[config.mk]
export PLATFORM = ihp-sg13g2
export DESIGN_NAME = seq_array_div
export DESIGN_NICKNAME = d
export VERILOG_FILES = /design/src/rtl/seq_array_div.sv
export SDC_FILE = /design/constraint.sdc
export NUM_CORES = 1
export LEC_CHECK = 0
export BUFFER_PORTS_ARGS = -buffer_cell sg13g2_buf_2
export CELL_PAD_IN_SITES_DETAIL_PLACEMENT = 2
export CELL_PAD_IN_SITES_GLOBAL_PLACEMENT = 2
export CORE_MARGIN = 20
export CORE_UTILIZATION = 31
export CTS_CLUSTER_DIAMETER = 120
export DETAILED_ROUTE_END_ITERATION = 7
export PLACE_DENSITY = 0.88
export SYNTH_ARGS = -nofsm -noshare
export SYNTH_HDL_FRONTEND = slang
export SYNTH_SLANG_ARGS = --single-unit
export TNS_END_PERCENT = 100
[constraint.sdc]
create_clock -name clk -period 1.1 [get_ports clk]
set_input_delay 0.055 -clock clk [delete_from_list [all_inputs] [get_ports clk]]
set_output_delay 0.055 -clock clk [all_outputs]
set_load 0.05 [all_outputs]
[src/rtl/seq_array_div.sv]
// Sequential restoring divider: 2N-bit dividend / N-bit divisor, one quotient bit per clock, MSB first.
// Valid/ready on both sides; a single operation is in flight between acceptance and consumption.
module seq_array_div #(
  parameter int N = 4
) (
  input  logic           clk,
  input  logic           rst,
  input  logic           in_valid,
  output logic           in_ready,
  input  logic [2*N-1:0] dividend,
  input  logic [N-1:0]   divisor,
  output logic           out_valid,
  input  logic           out_ready,
  output logic [2*N-1:0] quotient,
  output logic [N-1:0]   remainder,
  output logic           div_by_zero
);

  localparam int CW = $clog2(2*N);
  localparam logic [CW-1:0] LAST_ITER = CW'(2*N-1);

  typedef enum logic [1:0] {IDLE, CALC, DONE} state_t;

  state_t         state_q, state_d;
  // Dividend bits shift out of the top while quotient bits shift in at the bottom.
  logic [2*N-1:0] work_q, work_d;
  logic [N-1:0]   divisor_q, divisor_d;
  logic [N-1:0]   rem_q, rem_d;
  logic [CW-1:0]  cnt_q, cnt_d;
  logic           dbz_q, dbz_d;

  logic [N:0]     trial;
  logic [N-1:0]   diff;
  logic           fits;

  // A partial remainder below the divisor always fits in N bits, so the
  // wrap-around N-bit difference is exact whenever it is used.
  always_comb begin
    trial = {rem_q, work_q[2*N-1]};
    fits  = (trial >= {1'b0, divisor_q});
    diff  = trial[N-1:0] - divisor_q;
  end

  always_comb begin
    state_d   = state_q;
    work_d    = work_q;
    divisor_d = divisor_q;
    rem_d     = rem_q;
    cnt_d     = cnt_q;
    dbz_d     = dbz_q;
    in_ready  = 1'b0;
    out_valid = 1'b0;
    case (state_q)
      IDLE: begin
        in_ready = 1'b1;
        if (in_valid) begin
          divisor_d = divisor;
          rem_d     = '0;
          cnt_d     = '0;
          if (divisor == '0) begin
            work_d  = '1;
            dbz_d   = 1'b1;
            state_d = DONE;
          end else begin
            work_d  = dividend;
            dbz_d   = 1'b0;
            state_d = CALC;
          end
        end
      end
      CALC: begin
        rem_d  = fits ? diff : trial[N-1:0];
        work_d = {work_q[2*N-2:0], fits};
        cnt_d  = cnt_q + CW'(1);
        if (cnt_q == LAST_ITER) begin
          state_d = DONE;
        end
      end
      DONE: begin
        out_valid = 1'b1;
        if (out_ready) begin
          state_d = IDLE;
        end
      end
      default: state_d = IDLE;
    endcase
  end

  always_ff @(posedge clk) begin
    if (rst) begin
      state_q   <= IDLE;
      work_q    <= '0;
      divisor_q <= '0;
      rem_q     <= '0;
      cnt_q     <= '0;
      dbz_q     <= 1'b0;
    end else begin
      state_q   <= state_d;
      work_q    <= work_d;
      divisor_q <= divisor_d;
      rem_q     <= rem_d;
      cnt_q     <= cnt_d;
      dbz_q     <= dbz_d;
    end
  end

  assign quotient    = work_q;
  assign remainder   = rem_q;
  assign div_by_zero = dbz_q;

endmodule

# Word-level counts from Yosys, hierarchy flattened
# Index checks and enable logic that the tools add are counted.
[word_totals] input_bits=16 mem_count=0 elab_cells=37 rom_bits=0 latchBits=0 ram_bits=0 out_inout_bits=15 ff_bits=22
[classes] reduce_logical=6 mul=0 n_eq_ne=6 n_mux=16 n_addsub=2 n_shift=0 n_bitwise=0 div=0 n_lt_le_gt_ge=1
[ops] op="$mux 8" count=2
[ops] op="$pmux 8 s2" count=1
[ops] op="$mux 2" count=4
[ops] op="$mux 4" count=2
[ops] op="$pmux 4 s2" count=1
[ops] op="$ne 2x2->1 const B" count=3
[ops] op="$pmux 2 s3" count=1
[ops] op="$pmux 3 s2" count=1
[ops] op="$ge 5x4->1" count=1
[ops] op="$logic_not 4->1" count=1
[ops] op="$reduce_and 2->1" count=2
[ops] op="$sub 4x4->4" count=1
[ops] op="$add 3x1->3 const B" count=1
[ops] op="$eq 3x3->1 const B" count=1
[ops] op="$mux 1" count=3
[ops] op="$mux 3" count=1
[ops] op="$reduce_and 3->1" count=1
[ops] op="$eq 2x1->1 const B" count=1
[ops] op="$eq 2x2->1 const B" count=1
[ops] op="$logic_not 2->1" count=1
[ops] op="$reduce_bool 2->1" count=1

# Logic depth before layout (Yosys ltp)
# Gate-level depths: netlist of the first run.
[depth] word_depth=4 ltp_mapped=7

# Worst setup path before layout of the first run
# Ideal clock, no wire load.
[synth_path] path_kind="reg2reg" startpoint="reg work_q[7] (netlist: quotient[7])" endpoint="reg rem_q[3] (netlist: remainder[3])" path_stages_with_launch=7 path_slack_ns=-0.198 arrival_ns=1.173 path_buffers=0 required_time_ns=0.976 synth_period_minus_slack_ns=1.298 path_cell_list="dfrbpq_1 > nand2b_2 > a221oi_1 > nor3_1 > xnor2_1 > mux2_1 > a21oi_2"
[synth_via] elab_chain_len=3 elab_cells_between_ends=4 classes_between="add/sub: 1; order compare: 1; mux: 2"
[synth_lines] item="start, declared" line="26" source="logic [2*N-1:0] work_q, work_d;"
[synth_lines] item="start signal, assigned" line="99" source="work_q <= work_d;"
[synth_lines] item="$sub 4x4->4 or $ge 5x4->1 (tied branches)" line="41, 40"
[synth_lines] item="$mux 4 *" line="72" source="rem_d = fits ? diff : trial[N-1:0];"
[synth_lines] item="$pmux 4 s2 *" line="53" source="case (state_q)"
[synth_lines] item="end signal, assigned" line="101" source="rem_q <= rem_d;"
[synth_lines] item="end, declared" line="28" source="logic [N-1:0] rem_q, rem_d;"
# Mark *: on every way between the ends. The rest lies on a longest branch, timed or not.
# A chain may end at the register's enable or synchronous reset.

# Worst setup path in the final report of the first run
[layout_path] startpoint="reg work_q[7] (netlist: quotient[7])" endpoint="reg rem_q[1] (netlist: remainder[1])"
# The elaborated chain is that of the path after synthesis.

==> flow_summary.json, run 1 <==
{
  "ys_seq_area_share_pct": 45.0,
  "grt_pass1_wl_um": 9770,
  "cp_max_fo": 3,
  "max_freq_ghz": 0.851,
  "wirelength_um": 6290,
  "dr_total_vias": 1338,
  "grt-ovfl-total": 0,
  "num_antenna_cells": 0,
  "cts.path.max_buffers": 2,
  "synth_area_leader_cell": "dfrbpq_1",
  "synth.area.top_cells": "dfrbpq_1 (45%), a21oi_1 (6.8%), nand2_1 (6.4%)",
  "violations": "setup timing",
  "synth.distinct_cells": 26,
  "syn_inst": 164,
  "fin_hold_ws_ns": 0.0244,
  "cts.sinks": 22,
  "initial_core_util_pct": 33.0,
  "taps": 0,
  "cts_inserted_buffers": 5,
  "p_int_mw": 1.76,
  "cp.arrival_ns": 1.25,
  "io_pins": 31,
  "root_buffer": "buf_4",
  "core_sq_mm": 0.00726,
  "vias_per_cell": 5.60,
  "finalMaxSlewViolations": 0,
  "antenna_left": 0,
  "drc": 0,
  "fp-row-count": 22,
  "finalNetCount": 255,
  "grt_usage_pct": 5.48,
  "synth.avg_cell_area_sq_um": 14.6,
  "cp.required_ns": 1.18,
  "die_area_sq_mm": 0.0164,
  "fin_cells": 239,
  "critPathKind": "reg2reg",
  "power_frac_clock_pct": 13.7,
  "p_per_area_mw_per_mm2": 856,
  "syn_area_sq_mm": 0.00240,
  "critPathCaptureType": "flip-flop",
  "post-place-ws_ns": -0.0819,
  "critPathBufInv": 2,
  "worstHoldPathType": "in2reg",
  "finalSetupTns_ns": -0.266,
  "cp_cell_sequence": "nand2b_2 > buf_1 > nor3_2 > buf_1 > nor4_2 > nor3_2 > mux2_1 > nand2_1",
  "grt_pass1_vias": 1436,
  "dieHeight_um": 128,
  "port_buffers": 30,
  "worstMarginPinSlew_ns": 0.195,
  "place_area_sq_mm": 0.00295,
  "finish.utilization_pct": 42.5,
  "max_cap_viol_count": 0,
  "htree_levels": 2,
  "drive_above_1_share_pct": 21.3,
  "max_slew_margin_pct": 92.2,
  "max-vdd-ir-drop_v": 0.00799,
  "grt_max_degree": 9,
  "seq_power_share_pct": 50.8,
  "clock_latency_ns": 0.20,
  "p_sw_share_pct": 33.2,
  "clk_pin_slew_worst_paths_ns": 0.05,
  "outcome": "complete, but fails checks",
  "setup_ws_ns": -0.0756,
  "gp_congestion": 0.495,
  "p_total_mw": 2.64,
  "power.leakage_nw": 264,
  "ys_ff_latch": 22,
  "worst_clock_skew_ns": 0.00441,
  "wire_per_inst_um": 26.3,
  "max_stage_delay_ns": 0.19,
  "first_iter_violations": 44,
  "yosys.area.top_type_share_pct": 45.0,
  "crit_family": "simple AND/OR/NAND/NOR gates",
  "dr.pass1.iters": 4,
  "setup_viol": 5,
  "min_period_ns": 1.18,
  "antenna_found_initial": 0,
  "startpoint_type": "flip-flop",
  "fin_crit_sh_pct": 107,
  "cts_hold_buf": 0,
  "yosysWarnings": 1,
  "crit_slowest_cell": "dfrbpq_2",
  "tritoncts": "built",
  "final-hold-violation-count": 0,
  "drv_fanout": 0,
  "combPwrFrac_pct": 35.5,
  "rsz0062_at_grt": "true",
  "dp.cells": 231,
  "power.switching_mw": 0.878,
  "dp_hpwl_um": 4780,
  "stdcell_area_sq_mm": 0.00309,
  "die_w_um": 128,
  "area_delta_synth_final_pct": 28.8
}
==> cell usage in the layout, fill, tap and decap left out, types with 2 or more instances in the layout <==
cell type,synthesis,final
a21o_1,2,2
a21oi_1,18,18
a22oi_1,9,9
and3_1,2,2
buf_1,7,22
buf_2,2,34
buf_4,0,5
dfrbpq_1,22,19
dfrbpq_2,0,3
inv_1,7,8
mux2_1,3,3
nand2_1,21,21
nand2b_1,8,8
nand3_1,2,2
nand3b_1,6,6
nor2_1,9,8
nor2b_1,8,8
nor3_1,7,4
nor3_2,0,3
nor4_1,6,4
nor4_2,0,2
o21ai_1,14,14
or2_1,2,2
tiehi,1,22
xnor2_1,3,3
==> logic make-up (layout without fill, tap and decap cells) <==
logic type | count (synthesis) | in the layout | synth area share (%)
AOI/OAI and AO/OA | 45 | 45 | 18.5
xor gates and xnor gates | 3 | 3 | 1.82
buffers and inverters | 16 | 70 | 4.47
DFF | 22 | 22 | 45.0
muxes | 3 | 3 | 2.27
other | 1 | 22 | 0.303
and+or+nand+nor | 74 | 74 | 27.7
==> worst paths after layout <==
check                    start           end  slack [ns]  cells past startpoint
hold reg to reg   divisor_q[1]  divisor_q[1]        0.31                      2
hold / removal             rst      cnt_q[1]        0.02                      2
setup / recovery   quotient[7]  remainder[1]       -0.08                      8
setup reg to reg   quotient[7]  remainder[1]       -0.08                      8
==> cell usage after synthesis, drive strengths merged <==
library cell and n:
a22oi 9, a21o 2, nand2b 9, inv 7, nand4 1, nand3b 6
or2 2, a221oi 1, nand2 21, mux2 3, nor3 7, buf 9
o21ai 14, a21oi 19, and2 1, tiehi 1, dfrbpq 22, nor2b 8
xnor2 3, nor2 9, nand3 2, nor4 6, and3 2
==> area by class of cell <==
class | instances | area [sq um]
clock buffer | 5 | 72.6
clock inverter | 2 | 10.9
fill | 516 | 4180
inverter | 7 | 39.9
multi-input combinational | 125 | 1250
sequential | 22 | 1080
tie | 22 | 160
timing repair buffer | 56 | 468
==> power groups by stage <==
stage	Clock, mW	Combinational (mW)	Sequential, mW
final	0.362	0.938	1.34
after global routing	0.418	1.02	1.35
after CTS	0.377	0.929	1.34
after detailed placement	0	0.906	1.35
after global placement	0	0.886	1.35
after floorplan	0	0.498	1.47
==> per-layer routing <==
layer / vias to the layer above / global-route usage [%] / wire length, um
Metal5: - / 0 / 0
Metal1: 720 / - / -
Metal2: 615 / 14.7 / 3630
Metal3: 3 / 8.08 / 2650
Metal4: 0 / 0 / 5
==> timing repair <==
action | in CTS | in global routing
setup buffers | 0 | 1
hold endpoints to repair | 0 | 0
pin swaps | 4 | 3
gates resized for setup | 5 | 1
endpoints found under the setup margin | 4 | 5
==> flip-flops by register name (all words and copies together), names as in the netlist <==
name,flops
div_by_zero,1
state_q,2
quotient,8
cnt_q,3
divisor_q,4
remainder,4
(Power assumes the default switching activity.)
==> run 2, diff against run 1 <==
Settings changed: CELL_PAD_IN_SITES_DETAIL_PLACEMENT 2 to unset, CELL_PAD_IN_SITES_GLOBAL_PLACEMENT 2 to unset, CORE_UTILIZATION 31 to 49, PLACE_DENSITY 0.88 to 0.87.
==> flow_summary.json, run 2 (synthesized netlist as in run 1, its figures left out) <==
{
  "outcome": "complete, but fails checks",
  "violations": "setup timing",
  "root_buffer": "buf_4",
  "reg2reg_from": "quotient[7]",
  "port_buffers": 30,
  "dp_hpwl_um": 4040,
  "grt_pass1_wl_um": 8110,
  "drv_fanout": 0,
  "largest_reg_flops": 8,
  "p_per_area_mw_per_mm2": 852,
  "cp.arrival_ns": 1.22,
  "max_cap_viol_count": 0,
  "wirelength_um": 5230,
  "finalNetCount": 255,
  "finalMaxSlewViolations": 0,
  "clk_pin_slew_worst_paths_ns": 0.05,
  "max-vdd-ir-drop_v": 0.0141,
  "dp.cells": 229,
  "die_area_sq_mm": 0.0121,
  "rsz0062_at_grt": "true",
  "startpoint_type": "flip-flop",
  "num_antenna_cells": 0,
  "min_period_ns": 1.15,
  "fin_crit_sh_pct": 105,
  "min_delay_path_depth": 3,
  "cts.path.max_buffers": 2,
  "worstMarginPinSlew_ns": 0.197,
  "grt_max_degree": 9,
  "max_freq_ghz": 0.870,
  "antenna_found_initial": 0,
  "rr_worst_depth": 8,
  "post-place-ws_ns": -0.0467,
  "setup_ws_ns": -0.0501,
  "cp.required_ns": 1.17,
  "fin_cells": 240,
  "gp_congestion": 0.514,
  "drive_above_1_share_pct": 22.9,
  "initial_core_util_pct": 53.6,
  "dr.pass1.iters": 4,
  "setup_viol": 3,
  "wire_per_inst_um": 21.8,
  "htree_levels": 2,
  "hp-start": "divisor[0]",
  "dr_total_vias": 1360,
  "cts.sinks": 22,
  "cts_hold_buf": 0,
  "hold_path_end": "divisor_q[0]",
  "drc": 0,
  "dieHeight_um": 110,
  "antenna_left": 0,
  "core_sq_mm": 0.00447,
  "max_slew_margin_pct": 92.1,
  "grt_pass1_vias": 1318,
  "tritoncts": "built",
  "io_pins": 31,
  "final_common_cell": "buf_2",
  "vias_per_cell": 5.67,
  "worstHoldPathType": "in2reg",
  "critPathCaptureType": "flip-flop",
  "ff2ff_setup_slack_ns": -0.05,
  "cts_inserted_buffers": 5,
  "cp_max_fo": 3,
  "final-hold-violation-count": 0,
  "fin_hold_ws_ns": 0.0406,
  "r2r_end": "remainder[1]",
  "fp-row-count": 17,
  "clock_latency_ns": 0.19,
  "first_iter_violations": 86,
  "worst_clock_skew_ns": 0.00391,
  "grt-ovfl-total": 0,
  "die_w_um": 110,
  "taps": 0,
  "power.leakage_nw": 99.8,
  "critPathKind": "reg2reg",
  "area_delta_synth_final_pct": 31.4,
  "grt_usage_pct": 5.90,
  "final_cell_mix": "buf_2 (35), tiehi (22), nand2_1 (21)"
}
-- run 2: cell count changes in the layout (fill, tap and decap cells not counted), sizes merged --
cell and delta:
buf +1
-- run 2: area by class of cell --
type,count,area [sq um]
Inverter,7,38.1
Sequential cell,22,1080
Multi-Input combinational cell,125,1260
Tie cell,22,160
Timing Repair Buffer,56,519
Clock inverter,2,10.9
Fill cell,217,1320
Clock buffer,6,79.8
-- run 2: through the flow --
stage | total power [mW] | cell area (sq um) | TNS [ns] | utilization (%)
2_1_floorplan | 1.97 | 2560 | -0.320 | -
3_3_place_gp | 2.27 | 2980 | 0 | 66.7
3_5_place_dp | 2.30 | 2980 | -0.0757 | 66.7
4_1_cts | 2.67 | 3120 | 0 | 69.7
5_1_grt | 2.81 | 3150 | -0.284 | 70.4
6_report | 2.68 | 3150 | -0.0860 | 70.4
-- run 2: worst max-delay path by stage --
stage	to	startpoint
after floorplan	remainder[3]	quotient[7]
after global placement	remainder[0]	quotient[7]
after detailed placement	remainder[0]	quotient[7]
after CTS	remainder[0]	quotient[7]
after global routing	remainder[1]	quotient[7]
final	remainder[1]	quotient[7]
-- run 2: layer usage --
layer,GRT usage [%],up-vias,wire [um]
Metal2,16.4,602,3030
Metal5,0,-,0
Metal4,0,0,179
Metal1,-,721,-
Metal3,8.27,37,2010
-- run 2: repair_timing --
| action | in CTS | in global routing |
|---|---|---|
| gates resized for setup | 6 | 2 |
| endpoints found under the setup margin | 3 | 4 |
| pin swaps | 4 | 9 |
| setup buffers | 0 | 3 |
-- run 2: critical path: stages, from the launching register on --
cell,delay (ns)
dfrbpq_2,0.19
nand2b_2,0.12
buf_1,0.09
nor3_2,0.15
buf_2,0.13
nor4_2,0.04
nor3_2,0.11
mux2_1,0.18
nand2_1,0.03
-- run 2: power breakdown --
part           internal (mW)  total, mW  switching, mW
Sequential              1.27       1.35         0.0845
Clock                  0.183      0.360          0.177
Combinational          0.389      0.975          0.586
Total                   1.84       2.68          0.847
==> run 3, diff against run 2 <==
Settings changed: REMOVE_ABC_BUFFERS set to 1.
==> flow_summary.json, run 3 (synthesized netlist as in run 1, its figures left out) <==
{
  "worstHoldPathType": "in2reg",
  "stdcell_area_sq_mm": 0.00308,
  "cts_setup_buffers": 0,
  "max_freq_ghz": 0.885,
  "max_cap_viol_count": 0,
  "fin_cells": 236,
  "worst_clock_skew_ns": 0.00336,
  "grt_pass1_wl_um": 8150,
  "die_w_um": 110,
  "dp.cells": 229,
  "port_buffers": 30,
  "power.leakage_nw": 97.1,
  "p_per_area_mw_per_mm2": 848,
  "grt_usage_pct": 5.96,
  "largest_reg_flops": 8,
  "ff_latch_area_sq_mm": 0.00108,
  "vias_per_cell": 5.71,
  "clk_pin_slew_worst_paths_ns": 0.04,
  "first_iter_violations": 128,
  "antenna_left": 0,
  "dieHeight_um": 110,
  "violations": "setup timing",
  "setup_viol": 2,
  "combPwrFrac_pct": 34.8,
  "drc": 0,
  "max-vdd-ir-drop_v": 0.0176,
  "grt_pass1_vias": 1322,
  "die_area_sq_mm": 0.0121,
  "root_buffer": "buf_4",
  "wire_per_inst_um": 21.8,
  "p_total_mw": 2.61,
  "setup_ws_ns": -0.0297,
  "finish.utilization_pct": 68.9,
  "wirelength_um": 5140,
  "area_delta_synth_final_pct": 28.5,
  "finalNetCount": 252,
  "cts_hold_buf": 0,
  "gp_congestion": 0.513,
  "fin_hold_ws_ns": 0.0424,
  "worstMarginPinSlew_ns": 0.257,
  "io_pins": 31,
  "place_area_sq_mm": 0.00293,
  "ff2ff_setup_slack_ns": -0.03,
  "nFillCells": 251,
  "finalMaxSlewViolations": 0,
  "dp_hpwl_um": 3930,
  "tritoncts": "built",
  "cp.arrival_ns": 1.20,
  "critPathCaptureType": "flip-flop",
  "p_int_mw": 1.77,
  "grt-ovfl-total": 0,
  "taps": 0,
  "critPathKind": "reg2reg",
  "fp-row-count": 17,
  "htree_levels": 2,
  "cp_max_fo": 5,
  "grt_max_degree": 9,
  "startpoint_type": "flip-flop",
  "final_common_cell": "buf_2",
  "cp.required_ns": 1.17,
  "cts_inserted_buffers": 5,
  "num_antenna_cells": 0,
  "final-hold-violation-count": 0,
  "final_cell_mix": "buf_2 (35), dfrbpq_1 (22), tiehi (22)",
  "max_slew_margin_pct": 89.7,
  "seq_power_share_pct": 51.6,
  "rsz0062_at_grt": "true",
  "outcome": "complete, but fails checks",
  "multi_input_area_sq_mm": 0.00127,
  "dr.pass1.iters": 4,
  "drive_above_1_share_pct": 21.6,
  "cts.path.max_buffers": 2,
  "power_frac_clock_pct": 13.7,
  "post-place-ws_ns": -0.0139,
  "power.switching_mw": 0.841,
  "finalSetupTns_ns": -0.0555,
  "initial_core_util_pct": 53.6,
  "clock_latency_ns": 0.19,
  "drv_fanout": 0,
  "fin_crit_sh_pct": 103,
  "antenna_found_initial": 0,
  "dr_total_vias": 1348,
  "min_period_ns": 1.13,
  "cts.sinks": 22,
  "core_sq_mm": 0.00447,
  "p_sw_share_pct": 32.2
}
-- run 3: final cells by class --
cell class	count	area share, %
timing repair buffer	53	14.5
clock buffer	5	2.36
clock inverter	2	0.353
multi-input combinational	125	41.3
inverter	7	1.24
tie	22	5.18
sequential	22	35.0
-- run 3: worst paths after layout --
path | end | cells after the start | from
worst max-delay path | remainder[3] | 7 | quotient[7]
worst min-delay path | divisor_q[3] | 3 | divisor[3]
worst max register to register | remainder[3] | 7 | quotient[7]
worst min register to register | divisor_q[1] | 2 | divisor_q[1]
-- run 3: critical path, stage by stage (launching register included) --
cell,delay [ns]
dfrbpq_1,0.18
nand2b_2,0.12
a221oi_1,0.16
buf_2,0.16
nor3_2,0.06
xnor2_1,0.09
mux2_1,0.19
a21oi_2,0.05
-- run 3: routing by layer --
layer	vias up	wire [um]	global-route usage (%)
Metal5	-	0	0
Metal4	0	144	0
Metal3	34	2150	8.86
Metal2	601	2850	15.9
Metal1	713	-	-
-- run 3: repair_timing --
| item | CTS | global route |
|---|---|---|
| pin swaps | 3 | 8 |
| gates cloned | 0 | 0 |
| setup endpoints to repair | 2 | 11 |
| resized for setup | 1 | 9 |
-- run 3: power groups by stage --
stage,clock network [mW],logic (mW),registers [mW]
after global routing,0.394,0.995,1.36
after detailed placement,0,0.870,1.36
after CTS,0.367,0.874,1.34
after global placement,0,0.847,1.35
final,0.357,0.909,1.35
after floorplan,0,0.443,1.48
